===== src/rtl/uart_rx_cfg_if.sv =====
// Receiver-side bundle: serial line, per-frame configuration and the decoded word/flags.
interface uart_rx_cfg_if #(
    parameter int unsigned WIDTH = 8,
    parameter int unsigned DIV_W = 16
);
    logic             i_rx;
    logic [DIV_W-1:0] i_divisor;
    logic [1:0]       i_parity_mode;
    logic             i_two_stop;
    logic [WIDTH-1:0] o_data;
    logic             o_data_valid;
    logic             o_parity_err;
    logic             o_frame_err;
    logic             o_break;
    logic             o_busy;

    modport master (
        output i_rx, i_divisor, i_parity_mode, i_two_stop,
        input  o_data, o_data_valid, o_parity_err, o_frame_err, o_break, o_busy
    );

    modport slave (
        input  i_rx, i_divisor, i_parity_mode, i_two_stop,
        output o_data, o_data_valid, o_parity_err, o_frame_err, o_break, o_busy
    );
endinterface


===== src/rtl/uart_rx_cfg.sv =====
// Runtime-configurable UART receiver with 3-sample voting, false-start rejection,
// parity/framing checks and break detection.
module uart_rx_cfg #(
    parameter int unsigned WIDTH       = 8,
    parameter int unsigned DIV_W       = 16,
    parameter int unsigned SYNC_STAGES = 2
) (
    input  logic          clk,
    input  logic          i_reset_n,
    uart_rx_cfg_if.slave  bus
);
    localparam int unsigned BIT_W   = $clog2(WIDTH + 1);
    localparam int unsigned FLUSH_W = $clog2(SYNC_STAGES + 1);
    localparam logic [DIV_W-1:0] DIV_MIN = DIV_W'(4);

    typedef enum logic [2:0] {
        S_IDLE, S_START, S_DATA, S_PARITY, S_STOP, S_BREAK_WAIT
    } state_t;

    state_t state_q, state_d;

    logic [SYNC_STAGES-1:0] sync_q;
    logic                   rx_s, rx_prev_q;
    logic [FLUSH_W-1:0]     flush_q;
    logic                   armed_q;

    logic [DIV_W-1:0] cnt_q, cnt_d, div_q, div_d, half, mid;
    logic [1:0]       pmode_q, pmode_d;
    logic             two_q, two_d;
    logic             s0_q, s0_d, s1_q, s1_d;
    logic [WIDTH-1:0] sh_q, sh_d;
    logic [BIT_W-1:0] bit_q, bit_d;
    logic             stop_q, stop_d;
    logic             par_q, par_d;
    logic             stop1_q, stop1_d;
    logic             ferr_q, ferr_d;
    logic [WIDTH-1:0] data_q, data_d;
    logic             valid_q, valid_d, perr_q, perr_d, ferr_out_q, ferr_out_d;
    logic             brk_q, brk_d, busy_q, busy_d;
    logic             vote, par_en, first_stop, brk_now, ferr_now;

    assign rx_s       = sync_q[SYNC_STAGES-1];
    assign half       = div_q >> 1;
    assign mid        = half + DIV_W'(1);
    assign vote       = (s0_q & s1_q) | (s0_q & rx_s) | (s1_q & rx_s);
    assign par_en     = (pmode_q == 2'b01) || (pmode_q == 2'b10);
    assign first_stop = stop_q ? stop1_q : vote;

    // Synchronizer; a start is only armed once the flushed line has been seen high.
    always_ff @(posedge clk or negedge i_reset_n) begin
        if (!i_reset_n) begin
            sync_q    <= '1;
            rx_prev_q <= 1'b1;
            flush_q   <= '0;
            armed_q   <= 1'b0;
        end else begin
            sync_q    <= {sync_q[SYNC_STAGES-2:0], bus.i_rx};
            rx_prev_q <= rx_s;
            if (flush_q != FLUSH_W'(SYNC_STAGES)) flush_q <= flush_q + FLUSH_W'(1);
            else if (rx_s)                         armed_q <= 1'b1;
        end
    end

    always_ff @(posedge clk or negedge i_reset_n) begin
        if (!i_reset_n) state_q <= S_IDLE;
        else            state_q <= state_d;
    end

    // Next-state, bit timer, sampling and output decisions.
    always_comb begin
        state_d    = state_q;
        cnt_d      = cnt_q;
        div_d      = div_q;
        pmode_d    = pmode_q;
        two_d      = two_q;
        s0_d       = s0_q;
        s1_d       = s1_q;
        sh_d       = sh_q;
        bit_d      = bit_q;
        stop_d     = stop_q;
        par_d      = par_q;
        stop1_d    = stop1_q;
        ferr_d     = ferr_q;
        data_d     = data_q;
        valid_d    = 1'b0;
        perr_d     = perr_q;
        ferr_out_d = ferr_out_q;
        brk_d      = 1'b0;
        brk_now    = 1'b0;
        ferr_now   = ferr_q;

        if (state_q != S_IDLE) begin
            cnt_d = (cnt_q == div_q - DIV_W'(1)) ? '0 : cnt_q + DIV_W'(1);
            if (cnt_q == half - DIV_W'(1)) s0_d = rx_s;
            if (cnt_q == half)             s1_d = rx_s;
        end

        case (state_q)
            S_IDLE: begin
                cnt_d = '0;
                if (armed_q && rx_prev_q && !rx_s) begin
                    div_d   = (bus.i_divisor < DIV_MIN) ? DIV_MIN : bus.i_divisor;
                    pmode_d = bus.i_parity_mode;
                    two_d   = bus.i_two_stop;
                    bit_d   = '0;
                    stop_d  = 1'b0;
                    par_d   = 1'b0;
                    ferr_d  = 1'b0;
                    state_d = S_START;
                end
            end
            S_START: begin
                if (cnt_q == mid) state_d = vote ? S_IDLE : S_DATA;
            end
            S_DATA: begin
                if (cnt_q == mid) begin
                    sh_d  = {vote, sh_q[WIDTH-1:1]};
                    bit_d = bit_q + BIT_W'(1);
                    if (bit_q == BIT_W'(WIDTH - 1)) state_d = par_en ? S_PARITY : S_STOP;
                end
            end
            S_PARITY: begin
                if (cnt_q == mid) begin
                    par_d   = vote;
                    state_d = S_STOP;
                end
            end
            S_STOP: begin
                if (cnt_q == mid) begin
                    ferr_now = ferr_q | ~vote;
                    if (!stop_q) stop1_d = vote;
                    if (!two_q || stop_q) begin
                        brk_now = (sh_q == '0) && (!par_en || !par_q) && !first_stop;
                        if (brk_now) begin
                            brk_d   = 1'b1;
                            state_d = S_BREAK_WAIT;
                        end else begin
                            valid_d    = 1'b1;
                            data_d     = sh_q;
                            perr_d     = par_en & (^sh_q ^ par_q ^ (pmode_q == 2'b10));
                            ferr_out_d = ferr_now;
                            state_d    = S_IDLE;
                        end
                    end else begin
                        stop_d = 1'b1;
                        ferr_d = ferr_now;
                    end
                end
            end
            S_BREAK_WAIT: begin
                if (rx_s) state_d = S_IDLE;
            end
            default: state_d = S_IDLE;
        endcase

        busy_d = (state_d != S_IDLE);
    end

    always_ff @(posedge clk or negedge i_reset_n) begin
        if (!i_reset_n) begin
            cnt_q      <= '0;
            div_q      <= DIV_MIN;
            pmode_q    <= 2'b00;
            two_q      <= 1'b0;
            s0_q       <= 1'b1;
            s1_q       <= 1'b1;
            sh_q       <= '0;
            bit_q      <= '0;
            stop_q     <= 1'b0;
            par_q      <= 1'b0;
            stop1_q    <= 1'b1;
            ferr_q     <= 1'b0;
            data_q     <= '0;
            valid_q    <= 1'b0;
            perr_q     <= 1'b0;
            ferr_out_q <= 1'b0;
            brk_q      <= 1'b0;
            busy_q     <= 1'b0;
        end else begin
            cnt_q      <= cnt_d;
            div_q      <= div_d;
            pmode_q    <= pmode_d;
            two_q      <= two_d;
            s0_q       <= s0_d;
            s1_q       <= s1_d;
            sh_q       <= sh_d;
            bit_q      <= bit_d;
            stop_q     <= stop_d;
            par_q      <= par_d;
            stop1_q    <= stop1_d;
            ferr_q     <= ferr_d;
            data_q     <= data_d;
            valid_q    <= valid_d;
            perr_q     <= perr_d;
            ferr_out_q <= ferr_out_d;
            brk_q      <= brk_d;
            busy_q     <= busy_d;
        end
    end

    assign bus.o_data       = data_q;
    assign bus.o_data_valid = valid_q;
    assign bus.o_parity_err = perr_q;
    assign bus.o_frame_err  = ferr_out_q;
    assign bus.o_break      = brk_q;
    assign bus.o_busy       = busy_q;
endmodule


===== src/flat_wrapper.sv =====
// flat-port wrapper written by rule: the top's interface ports become plain ports
module uart_rx_cfg_flat 
#(
    parameter int unsigned WIDTH       = 8,
    parameter int unsigned DIV_W       = 16,
    parameter int unsigned SYNC_STAGES = 2
)
  (clk, i_reset_n, bus_i_rx, bus_i_divisor, bus_i_parity_mode, bus_i_two_stop, bus_o_data, bus_o_data_valid, bus_o_parity_err, bus_o_frame_err, bus_o_break, bus_o_busy);
  uart_rx_cfg_if #(.WIDTH(WIDTH), .DIV_W(DIV_W)) bus_i ();
  input  logic clk;
  input  logic i_reset_n;
  input wire logic [$bits(bus_i.i_rx)-1:0] bus_i_rx;
  input wire logic [$bits(bus_i.i_divisor)-1:0] bus_i_divisor;
  input wire logic [$bits(bus_i.i_parity_mode)-1:0] bus_i_parity_mode;
  input wire logic [$bits(bus_i.i_two_stop)-1:0] bus_i_two_stop;
  output wire logic [$bits(bus_i.o_data)-1:0] bus_o_data;
  output wire logic [$bits(bus_i.o_data_valid)-1:0] bus_o_data_valid;
  output wire logic [$bits(bus_i.o_parity_err)-1:0] bus_o_parity_err;
  output wire logic [$bits(bus_i.o_frame_err)-1:0] bus_o_frame_err;
  output wire logic [$bits(bus_i.o_break)-1:0] bus_o_break;
  output wire logic [$bits(bus_i.o_busy)-1:0] bus_o_busy;
  assign bus_i.i_rx = bus_i_rx;
  assign bus_i.i_divisor = bus_i_divisor;
  assign bus_i.i_parity_mode = bus_i_parity_mode;
  assign bus_i.i_two_stop = bus_i_two_stop;
  assign bus_o_data = bus_i.o_data;
  assign bus_o_data_valid = bus_i.o_data_valid;
  assign bus_o_parity_err = bus_i.o_parity_err;
  assign bus_o_frame_err = bus_i.o_frame_err;
  assign bus_o_break = bus_i.o_break;
  assign bus_o_busy = bus_i.o_busy;
  uart_rx_cfg #(.WIDTH(WIDTH), .DIV_W(DIV_W), .SYNC_STAGES(SYNC_STAGES)) u_core (.clk(clk), .i_reset_n(i_reset_n), .bus(bus_i));
endmodule

===== config.mk =====
export PLATFORM = ihp-sg13g2
export DESIGN_NAME = uart_rx_cfg_flat
export DESIGN_NICKNAME = d
export VERILOG_FILES = /design/src/rtl/uart_rx_cfg_if.sv /design/src/rtl/uart_rx_cfg.sv /design/src/flat_wrapper.sv
export SDC_FILE = /design/constraint.sdc
export NUM_CORES = 1
export LEC_CHECK = 0
export BUFFER_PORTS_ARGS = -buffer_cell sg13g2_buf_1
export CAP_MARGIN = 15
export CORE_MARGIN = 20
export CORE_UTILIZATION = 30
export DETAILED_ROUTE_END_ITERATION = 10
export RECOVER_POWER = 50
export SLEW_MARGIN = 0
export SYNTH_ARGS = -nofsm -noshare
export SYNTH_HDL_FRONTEND = slang
export SYNTH_SLANG_ARGS = --single-unit

===== constraint.sdc =====
create_clock -name clk -period 2.15 [get_ports clk]
set_clock_uncertainty 0.1 [all_clocks]
set_input_delay 0.1075 -clock clk [delete_from_list [all_inputs] [get_ports clk]]
set_output_delay 0.1075 -clock clk [all_outputs]
set_load 0.05 [all_outputs]

* After elaboration in Yosys (flattened, before gate mapping)
Cells that the tools add are included. W data, S select, Z words.
Storage, ports and cells: register bits 75, input bits 22, logic and storage cells 128
Operators by class: add/sub/neg operators 6, $lt $le $gt $ge 1, equality and inequality tests 18, multiplexer cells 37, bitwise operators 12, reduce and logical (&&, ||, !) cells 31
Operators by type and width (count):
- $mux W16 | 4
- $eq A16 B16 Y1 | 3
- $mux W3 | 10
- $pmux W3 S6 | 1
- $add A15 B1 Y16 const B | 1
- $add A16 B1 Y16 const B | 1
- $eq A16 B15 Y1 | 1
- $lt A16 B3 Y1 const B | 1
- $sub A15 B1 Y16 const B | 1
- $sub A16 B1 Y16 const B | 1
- $mux W1 | 15
- $reduce_and A2 Y1 | 6
- $logic_not A8 Y1 | 1
- $mux W4 | 2
- $ne A2 B1 Y1 const B | 4
- $pmux W4 S2 | 1
- $reduce_and A4 Y1 | 2
- $reduce_bool A2 Y1 | 4
- $reduce_xor A8 Y1 | 1
- $eq A3 B2 Y1 const B | 2
- $eq A3 B3 Y1 const B | 2
- $pmux W1 S2 | 3
- $reduce_and A3 Y1 | 2
- $reduce_bool A3 Y1 | 2
- 16 further kinds | 34

* Longest topological paths before layout
Gate-level depths: netlist of the first run.
depth after elaboration 11, gate-level depth with buffers 11

* Worst setup path before layout of the first run
Ideal clock, no wire load.
path type reg-to-reg, start point register u_core.div_q[6], end point register u_core.busy_q, in the netlist u_core.bus.o_busy, data arrival time 1615 ps, data required time 1926 ps, setup slack 312 ps, stages on the path, launching flop included 11, buffers on the path 2, clock period less this slack 1838 ps, path through dfrbpq_1 -> buf_16 -> nand3_1 -> nor4_2 -> mux2_1 -> o21ai_1 -> and2_2 -> or3_1 -> buf_4 -> mux2_1 -> or4_1
On the way: word-level cells in the longest chain between the ends 5, elaborated cells on any way between the ends 8, those cells by class add/sub: 1; eq/ne: 1; mux: 5; reduce/logical: 1
RTL lines:
- start, declared | line uart_rx_cfg.sv:27 | logic [DIV_W-1:0] cnt_q, cnt_d, div_q, div_d, half, mid;
- start signal, assigned | line uart_rx_cfg.sv:181 | div_q <= div_d;
- $add A15 B1 Y16 * | line uart_rx_cfg.sv:44 | assign mid = half + DIV_W'(1);
- $eq A16 B16 Y1 *
- $mux W3, on equally long branches
- $pmux W3 S6 * | line uart_rx_cfg.sv:98 | case (state_q)
- $reduce_bool A3 Y1 * | line uart_rx_cfg.sv:156 | busy_d = (state_d != S_IDLE);
- net u_core.busy_d | line uart_rx_cfg.sv:39 | logic brk_q, brk_d, busy_q, busy_d;
- end signal, assigned | line uart_rx_cfg.sv:197 | busy_q <= busy_d;
- end, declared | line uart_rx_cfg.sv:39
The timed path passes the listed nets; every way through them passes the cells marked *. A chain may end at the register's enable or synchronous reset.

* Final worst setup path of the first run
start point register u_core.div_q[4], end point register u_core.data_q[7], in the netlist u_core.bus.o_data[7]
On the way: word-level cells in the longest chain between the ends 3
RTL lines:
- $add A15 B1 Y16 | line uart_rx_cfg.sv:44
- $eq A16 B16 Y1 | line uart_rx_cfg.sv:129 | if (cnt_q == mid) begin
- $reduce_and A4 Y1 (no source line)
- end signal, assigned | line uart_rx_cfg.sv:192 | data_q <= data_d;
- end, declared | line uart_rx_cfg.sv:37 | logic [WIDTH-1:0] data_q, data_d;
Every way passes these cells.

==> results of run 1 <==
-- power by group --
part / internal, mW / total (mW) / switching (mW)
sequential: 2.19 / 2.41 / 0.222
combinational: 0.682 / 1.55 / 0.872
clock: 1.12 / 1.59 / 0.468
-- placed cells by master (no fill, tap or decap), types with 3 or more instances in the layout --
cell,count
a21o_1,5
a21oi_1,12
a221oi_1,3
a22oi_1,10
and2_1,6
and4_1,6
buf_1,90
buf_16,16
buf_2,5
dfrbpq_1,75
dlygate4sd3_1,21
inv_1,28
mux2_1,46
nand2_1,28
nand2b_1,21
nand3_1,27
nand3b_1,8
nand4_1,22
nor2_1,35
nor2b_1,14
nor3_1,30
nor3_2,12
nor4_1,17
nor4_2,5
o21ai_1,27
or2_1,9
or3_1,6
or4_1,3
xnor2_1,32
xor2_1,29
-- flip-flops by register name (all words and copies together), names as in the netlist --
name and flops:
u_core.two_q 1, u_core.bus.o_busy 1, u_core.s0_q 1, u_core.bit_q 4, u_core.armed_q 1, u_core.bus.o_break 1, u_core.pmode_q 2, u_core.flush_q 2
u_core.sync_q 2, u_core.par_q 1, u_core.bus.o_data_valid 1, u_core.bus.o_parity_err 1, u_core.s1_q 1, u_core.sh_q 8, u_core.stop_q 1, u_core.ferr_q 1
u_core.rx_prev_q 1, u_core.bus.o_data 8, u_core.div_q 16, u_core.state_q 3, u_core.cnt_q 16, u_core.stop1_q 1, u_core.bus.o_frame_err 1
-- critical path: stages (launching register included) --
cell	delay [ns]
dfrbpq_1	0.29
inv_2	0.12
nor4_2	0.22
nand3_1	0.20
a221oi_1	0.21
and4_2	0.26
nand2_2	0.10
nor2_2	0.12
buf_4	0.16
mux2_1	0.17
-- per-stage QoR --
stage,total power [mW],cells,TNS (ns),setup WS (ns)
final,5.56,658,0,0.0921
after global routing,5.81,658,-0.0851,-0.0154
after CTS,5.55,654,0,0.0319
after detailed placement,3.91,611,0,0.0450
after global placement,3.90,611,0,0.112
after floorplan,3.65,568,0,0.312
-- path summary, 6_finish.rpt --
kind	startpoint	end	slack, ns	cells after the start
worst max-delay path	u_core.div_q[4]$_DFFE_PN0P_	u_core.bus.o_data[7]$_DFFE_PN0P_	0.09	9
worst min-delay path	u_core.sync_q[0]$_DFF_PN1_	u_core.sync_q[1]$_DFF_PN1_	0.1	0
worst max register to register	u_core.div_q[4]$_DFFE_PN0P_	u_core.bus.o_data[7]$_DFFE_PN0P_	0.09	9
worst min register to register	u_core.sync_q[0]$_DFF_PN1_	u_core.sync_q[1]$_DFF_PN1_	0.1	0
max in group asynchronous	i_reset_n	u_core.div_q[13]$_DFFE_PN0P_	1.05	4
min in group asynchronous	i_reset_n	u_core.bus.o_data[1]$_DFFE_PN0P_	0.36	2
-- cell families after synthesis --
logic type | count (synthesis) | synth area share
multiplexers | 46 | 0.0909
AND/OR/NAND/NOR | 255 | 0.274
AO/OA/AOI/OAI | 58 | 0.0636
XOR/XNOR | 61 | 0.0964
buffers and inverters | 73 | 0.0747
flip-flops | 75 | 0.400
-- metal layers --
metal   vias to the layer above  track usage
Metal5                        -            0
Metal4                        2     0.000579
Metal3                       99       0.0906
Metal2                     1917        0.127
Metal1                     2209            -
-- cell usage after synthesis (8+ instances only) --
library cell,count
a21oi_1,12
a22oi_1,10
buf_1,29
buf_2,9
buf_8,8
dfrbpq_1,75
inv_1,24
mux2_1,46
nand2_1,28
nand2b_1,21
nand3_1,27
nand3b_1,8
nand4_1,22
nor2_1,35
nor2b_1,14
nor3_1,30
nor3_2,12
nor4_1,19
o21ai_1,27
or2_1,9
xnor2_1,32
xor2_1,29
-- what timing repair did --
action,in CTS,in global routing
setup buffers,0,4
resized for setup,0,5
hold buffers,21,0
setup endpoints to repair,0,19
hold endpoints to repair,22,0
-- final cells by class --
class | count | share of cell area
Clock buffer | 17 | 0.0715
Clock inverter | 5 | 0.00260
Inverter | 24 | 0.0126
Multi-Input combinational cell | 420 | 0.462
Sequential cell | 75 | 0.351
Timing Repair Buffer | 117 | 0.101
==> impl_results.md, run 1 <==
* Outcome: finished, violations left
* Failing checks: max-fanout violations
* Critical Path Source Type: register
* Mean Syn Cell Area at 16.2 sq um
* N_diodes at 0
* Area share of the largest cell type after synthesis at 0.400
* Final core utilization at 0.353
* Sequential share of the synthesized area at 0.400
* Wire length on Metal2 at 9.06 mm
* FF/Latch Area at between 3000 and 4000 sq um
* Pwr Density at 530 nW/um^2
* Ranking of synthesized cells by area: dfrbpq_1 (40%), mux2_1 (9.1%), xnor2_1 (5.1%)
* Root Buffer: buf_8
* Critical path peak fanout at 8
* Design Area, Final at 10500 sq um
* Critical Path RT at between 2 and 2.5 ns
* Clk Latency, worst-skew pair at 0.30 ns
* Full die area at around 46000 sq um
* Area Overhead vs Synth at 14.2%
* GRT overflow at 0
* Max H-tree Level at 4
* Die H at 215 microns
* Critical Path AT at 2.14 ns
* Pleak at 1260 nW
* Yosys warns at 1
* Slew Limit Fails at 0
* Metal3 routed WL at about 8.4 mm
* Max-fanout violation count at 1
* Clock sinks at 75
* Gp weighted congestion at between 0.4 and 0.5
* Hold WC Path Type: reg -> reg
* Via count at about 4.2k
* CTS Buf Count at 17
* Final Hold Fails at 0
* Crit Path Class: reg -> reg
* Clock buffer depth at 2
* #FFs+latches synth at 75
* Port-buffer cells at 34
* Initial core utilization at 0.309
* Hold_ws at 0.0951 ns
* Rows at 45
* Primary FF master, synth: dfrbpq_1
* Worst IR Drop VDD at 6.49 mV
* Synthesized Nets at 590
* DRT Wirelength at about 18 mm
* # setup viols final at 0
* First-pass DRT Iterations at 4
* # IOs at 35
* DR WL/cell at 27.5 microns
* Vias per cell at 6.42
* Period utilization at 0.957
* Tmin final at 2.06 ns
* ANT nets after route at 0
* Core area at 29700 sq um
* Max-Cap Viols at 0
* # DRC at 0
* Layout Nets at 677
* Worst-Margin Slew at 0.428 ns
* Synth Cell Area at between 9000 and 10000 sq um
* First-pass GRT wire length at around 28 mm
* Filler instances at 1914
* Largest net degree at the start of global routing at 17
* Unique masters post-synth at 37
* DP HPWL at about 14 mm
* Tot GR Track Use at 0.0537
* Post-Syn Instances at 568
* Max layer used: Metal5
* Rel. slew slack at 0.829
* Dominant cell type by area after synthesis: dfrbpq_1
* Metal4 wire len at 584 microns
* Vias in the first global route at ~4.5k
* Fraction of layout cells with a size suffix above 1 at 0.0729
* Peak Freq at 486 MHz
* Die width at 215 microns
* CP Capture Type: register
* CTS tree: built
* Multi-input combinational cell area at 4840 sq um
* # Taps at 0
* DRC violation total after the first TritonRoute iteration at 209
* Clock transition at path regs at 0.03 ns
* Initial antenna violation count at 0
* Area after DPL at 9300 sq um
No activity file was read; power rests on OpenSTA's default activity.
==> run 2: changes to the inputs <==
CORE_ASPECT_RATIO = 0.5   (was default)
PLACE_DENSITY = 0.46   (was default)
==> impl_results.md, run 2 (synthesis results as in run 1) <==
* Outcome: finished, violations left (unchanged)
* Failing checks: max-fanout violations (unchanged)
* Largest registers: u_core.cnt_q: 16 flops, u_core.div_q: 16 flops (unchanged)
* Worst-Margin Slew at 0.370 ns (was 0.428 ns)
* Pleak at 1260 nW (about the same)
* Critical Path RT at 2.23 ns (about the same)
* N_diodes at 0 (unchanged)
* # DRC at 0 (unchanged)
* Tot Pwr at 5.69 mW (was 5.56 mW)
* Slew Limit Fails at 0 (unchanged)
* Area Overhead vs Synth at 14.8% (was 14.2%)
* Clock buffer depth at 2 (unchanged)
* Root Buffer: buf_8 (unchanged)
* Clk pwr share at 0.288 (was 0.286)
* ANT nets after route at 0 (unchanged)
* Comb power frac at 0.286 (was 0.280)
* Switching share of power at 0.292 (was 0.281)
* Layout Nets at 689 (was 677)
* DP HPWL at 15.1 mm (was 14.3 mm)
* Max-Cap Viols at 0 (unchanged)
* Rows at 32 (was 45)
* Multi-input combinational cell area at 4820 sq um (was 4840 sq um)
* # setup viols final at 0 (unchanged)
* Most common cell after layout, fill and taps aside: buf_1 (unchanged)
* Initial antenna violation count at 0 (unchanged)
* First-pass GRT wire length at 30.5 mm (was 28.3 mm)
* CP Capture Type: register (unchanged)
* Core area at 29900 sq um (was 29700 sq um)
* RSZ-0062 raised after global routing: no
* Net Switching at 1.66 mW (was 1.56 mW)
* Crit Reg-Reg Endpoint: u_core.bus.o_busy$_DFF_PN0_ (was u_core.bus.o_data[7]$_DFFE_PN0P_)
* Critical Path AT at 2.09 ns (was 2.14 ns)
* Clk Latency, worst-skew pair at 0.30 ns (about the same)
* DRT Wirelength at 19.9 mm (was 18.1 mm)
* Critical path peak fanout at 5 (was 8)
* Setup TNS at 0 ns (unchanged)
* CTS tree: built (unchanged)
* # Taps at 0 (unchanged)
* Hold_ws at 0.0594 ns (was 0.0951 ns)
* Worst IR Drop VDD at 13.6 mV (was 6.49 mV)
* Critical Path Source Type: register (unchanged)
* Fraction of layout cells with a size suffix above 1 at 0.0716 (was 0.0729)
* DRC violation total after the first TritonRoute iteration at 209 (unchanged)
* Initial core utilization at 0.307 (was 0.309)
* Tot GR Track Use at 0.0567 (was 0.0537)
* First-pass DRT Iterations at 4 (unchanged)
* GRT overflow at 0 (unchanged)
* Via count at 4333 (was 4227)
* CTS Buf Count at 17 (unchanged)
* Gp weighted congestion at 0.466 (was 0.492)
* Max H-tree Level at 4 (unchanged)
* Period utilization at 0.935 (was 0.957)
* Crit Path Class: reg -> reg (unchanged)
* Final Hold Fails at 0 (unchanged)
* # IOs at 35 (unchanged)
* Reg2Reg Setup Slack at 0.14 ns (was 0.09 ns)
* P_int at 4.02 mW (was 3.99 mW)
* Most frequent cells in the layout: buf_1 (101), dfrbpq_1 (74), mux2_1 (46) (was buf_1 (90), dfrbpq_1 (75), mux2_1 (46))
* Vias in the first global route at 4462 (was 4454)
* Port-buffer cells at 34 (unchanged)
* Max-fanout violation count at 1 (unchanged)
* Launching point of the worst reg2reg path: u_core.div_q[1]$_DFFE_PN0P_ (was u_core.div_q[4]$_DFFE_PN0P_)
* Clock transition at path regs at 0.03 ns (about the same)
* FF/Latch Area at 3680 sq um (was 3670 sq um)
* Rel. slew slack at 0.853 (was 0.829)
* Hold WC Path Type: in -> async (was reg -> reg)
* Tmin final at 2.01 ns (was 2.06 ns)
* Peak Freq at 497 MHz (was 486 MHz)
* Clock sinks at 75 (unchanged)
* Pwr Density at 540 nW/um^2 (was 530 nW/um^2)
* R2R cell count at 9 (unchanged)
* DR WL/cell at 29.7 microns (was 27.5 microns)
* Full die area at 47000 sq um (was 46200 sq um)
* Filler instances at 1932 (was 1914)
* Die H at 164 microns (was 215 microns)
* Largest net degree at the start of global routing at 17 (unchanged)
* Vias per cell at 6.47 (was 6.42)
* Die width at 287 microns (was 215 microns)
* Seq pwr share at 0.426 (was 0.434)
[run 2: cell types whose count changed in the layout (fill, tap and decap cells not counted), sizes merged]
cell,before,now
buf,113,126
dlygate4sd3,21,20
[run 2: final cells by class]
cell class                 count  area share
timing repair buffer         129       0.107
multi-input combinational    420       0.458
clock buffer                  17      0.0711
clock inverter                 5     0.00258
inverter                      24      0.0124
sequential                    75       0.349
[run 2: metrics by stage]
| step | area (sq um) | setup slack (ns) | instances | utilization |
|---|---|---|---|---|
| finish | 10500 | 0.139 | 670 | 0.352 |
| global route | 10500 | 0.00914 | 670 | 0.352 |
| CTS | 10500 | 0.0867 | 664 | 0.351 |
| detailed placement | 9390 | 0.0924 | 622 | 0.314 |
| global placement | 9390 | 0.0975 | 622 | 0.314 |
| floorplan | 9180 | 0.312 | 568 | - |
[run 2: worst max path at each step]
stage	end	cells past startpoint	slack, ns	startpoint
after global placement	u_core.cnt_q[15]$_DFF_PN0_	9	0.1	u_core.div_q[5]$_DFFE_PN0P_
final	u_core.bus.o_busy$_DFF_PN0_	9	0.14	u_core.div_q[1]$_DFFE_PN0P_
after CTS	u_core.cnt_q[15]$_DFF_PN0_	9	0.09	u_core.div_q[5]$_DFFE_PN0P_
after floorplan	u_core.bus.o_busy$_DFF_PN0_	10	0.31	u_core.div_q[6]$_DFFE_PN0P_
after detailed placement	u_core.cnt_q[15]$_DFF_PN0_	9	0.09	u_core.div_q[5]$_DFFE_PN0P_
after global routing	u_core.bit_q[1]$_DFFE_PN0P_	10	0.009	u_core.div_q[2]$_DFFE_PN1P_
[run 2: per-layer routing]
| metal | part of all wire | wire (microns) | up-vias | GRT usage |
|---|---|---|---|---|
| Metal1 | - | - | 2235 | - |
| Metal2 | 0.53 | 10600 | 2049 | 0.141 |
| Metal3 | 0.45 | 9030 | 49 | 0.0918 |
| Metal4 | 0.012 | 247 | 0 | 0 |
| Metal5 | 0 | 0 | - | 0 |
[run 2: critical path, stage by stage (launching register included)]
cell,delay [ns]
dfrbpq_1,0.24
nand3b_1,0.14
buf_1,0.15
nor4_2,0.24
mux2_1,0.21
o21ai_1,0.15
and2_2,0.15
or3_1,0.12
mux2_1,0.19
or4_1,0.19
[run 2: power groups by stage]
stage	registers (mW)	logic (mW)	clock network, mW
global route	2.46	1.77	1.73
detailed placement	2.44	1.54	0
finish	2.43	1.62	1.64
global placement	2.44	1.55	0
floorplan	2.29	1.37	0
CTS	2.42	1.58	1.67
[run 2: what timing repair did]
| item | 4_1_cts | 5_1_grt |
|---|---|---|
| setup buffers | 0 | 6 |
| endpoints found under the hold margin | 20 | 0 |
| hold buffers | 20 | 0 |
| setup endpoints to repair | 0 | 38 |
| resized for setup | 0 | 1 |
==> run 3: changes to the inputs <==
CORE_UTILIZATION = 49   (was 30)
PLACE_DENSITY = 0.69   (was 0.46)
==> impl_results.md, run 3 (synthesis results as in run 1) <==
* Pwr Density at 534 nW/um^2 (was 540 nW/um^2)
* DR WL/cell at 27.3 microns (was 29.7 microns)
* Max H-tree Level at 4 (unchanged)
* ANT nets after route at 0 (unchanged)
* Max-Cap Viols at 0 (unchanged)
* Vias in the first global route at 4343 (was 4462)
* Core area at 17500 sq um (was 29900 sq um)
* RSZ-0062 raised after global routing: no (unchanged)
* Largest net degree at the start of global routing at 17 (unchanged)
* CP Capture Type: register (unchanged)
* Full die area at 32000 sq um (was 47000 sq um)
* CTS tree: built (unchanged)
* First-pass DRT Iterations at 4 (unchanged)
* Tot Pwr at 5.59 mW (was 5.69 mW)
* Worst IR Drop VDD at 4.64 mV (was 13.6 mV)
* Root Buffer: buf_8 (unchanged)
* Pleak at 511 nW (was 1260 nW)
* Outcome: finished, violations left (unchanged)
* Area Overhead vs Synth at 14.2% (was 14.8%)
* Vias per cell at 6.62 (was 6.47)
* Clock sinks at 75 (unchanged)
* CTS Buf Count at 17 (unchanged)
* Via count at 4362 (was 4333)
* Critical Path AT at 2.10 ns (was 2.09 ns)
* Fraction of layout cells with a size suffix above 1 at 0.0759 (was 0.0716)
* Filler instances at 886 (was 1932)
* GRT overflow at 0 (unchanged)
* Largest registers: u_core.cnt_q: 16 flops, u_core.div_q: 16 flops (unchanged)
* Clock buffer depth at 2 (unchanged)
* Critical Path Source Type: register (unchanged)
* Failing checks: max-fanout violations (unchanged)
* DP HPWL at 13.5 mm (was 15.1 mm)
* Layout Nets at 678 (was 689)
* # IOs at 35 (unchanged)
* Crit Path Class: reg -> reg (unchanged)
* Critical path peak fanout at 8 (was 5)
* N_diodes at 0 (unchanged)
* Period utilization at 0.942 (was 0.935)
* Worst-Margin Slew at 0.443 ns (was 0.370 ns)
* Initial core utilization at 0.524 (was 0.307)
* Slew Limit Fails at 0 (unchanged)
* Most frequent cells in the layout: buf_1 (90), dfrbpq_1 (74), mux2_1 (46) (was buf_1 (101), dfrbpq_1 (74), mux2_1 (46))
* Port-buffer cells at 34 (unchanged)
* Die width at 234 microns (was 287 microns)
* Setup TNS at 0 ns (unchanged)
* Hold WC Path Type: in -> async (unchanged)
* Gp weighted congestion at 0.487 (was 0.466)
* R2R cell count at 11 (was 9)
* Rel. slew slack at 0.823 (was 0.853)
* Tmin final at 2.03 ns (was 2.01 ns)
* DRT Wirelength at 18.0 mm (was 19.9 mm)
* First-pass GRT wire length at 28.3 mm (was 30.5 mm)
* Die H at 137 microns (was 164 microns)
* Reg2Reg Setup Slack at 0.12 ns (was 0.14 ns)
* Initial antenna violation count at 0 (unchanged)
* Peak Freq at 494 MHz (was 497 MHz)
* Most common cell after layout, fill and taps aside: buf_1 (unchanged)
* Rows at 24 (was 32)
* # Taps at 0 (unchanged)
* # setup viols final at 0 (unchanged)
* DRC violation total after the first TritonRoute iteration at 324 (was 209)
* Critical Path RT at 2.23 ns (about the same)
* Max-fanout violation count at 1 (unchanged)
* Clk Latency, worst-skew pair at 0.29 ns (was 0.30 ns)
* Final Hold Fails at 0 (unchanged)
* Tot GR Track Use at 0.0763 (was 0.0567)
* Clock transition at path regs at 0.03 ns (about the same)
* # DRC at 0 (unchanged)
run 3: changes by cell type in the layout (fill, tap and decap cells not counted), sizes merged:
cell	previous run	this run
buf	126	115
run 3: layout make-up:
cell class,count,area [sq um],share of cell area
repair buffers,118,1060,0.101
clock inverters,5,27.2,0.00260
inverters,24,131,0.0125
multi-input cells,420,4840,0.462
flip-flops and latches,75,3680,0.351
clock buffers,17,749,0.0715
run 3: critical path: stages, from the launching register on:
cell      delay [ns]
dfrbpq_1        0.25
buf_1           0.11
nand4_1         0.13
nor4_2          0.26
mux2_1          0.16
o21ai_1         0.10
buf_1           0.10
a21oi_2         0.12
nand2_2         0.11
nor2_2          0.11
buf_2           0.17
mux2_1          0.19
run 3: what timing repair did:
action	in CTS	in global routing
gates resized for setup	0	5
setup endpoints to repair	0	34
setup buffers	0	4
hold endpoints to repair	20	0
hold buffers	20	0
run 3: metal layers:
layer   wire (microns)  track usage  vias to the layer above
Metal5              38            0                        -
Metal4             920      0.00288                        3
Metal3            8090        0.123                      136
Metal2            8970        0.189                     2019
Metal1               -            -                     2204
run 3: report_power, final:
group          switching [mW]  internal [mW]
Sequential              0.213           2.19
Combinational           0.901          0.692
Clock                   0.475           1.12
Total                    1.59           4.00
run 3: final timing paths:
kind | startpoint | endpoint
min in group clk | u_core.sync_q[0]$_DFF_PN1_ | u_core.sync_q[1]$_DFF_PN1_
setup / recovery | u_core.div_q[8]$_DFFE_PN0P_ | u_core.bus.o_data[5]$_DFFE_PN0P_
max in group asynchronous | i_reset_n | u_core.div_q[5]$_DFFE_PN0P_
setup reg to reg | u_core.div_q[8]$_DFFE_PN0P_ | u_core.bus.o_data[5]$_DFFE_PN0P_
hold reg to reg | u_core.sync_q[0]$_DFF_PN1_ | u_core.sync_q[1]$_DFF_PN1_
hold / removal | i_reset_n | u_core.cnt_q[0]$_DFF_PN0_
run 3: through the flow:
stage / util / instances / worst slack, ns / area, sq um / hold slack (ns)
finish: 0.599 / 659 / 0.125 / 10500 / 0.0674
global route: 0.599 / 659 / 0.00165 / 10500 / 0.0963
CTS: 0.596 / 655 / 0.0611 / 10400 / 0.0730
detailed placement: 0.533 / 613 / 0.0712 / 9320 / 0.0886
global placement: 0.533 / 613 / 0.0910 / 9320 / 0.0925
floorplan: - / 568 / 0.312 / 9180 / 0.0583
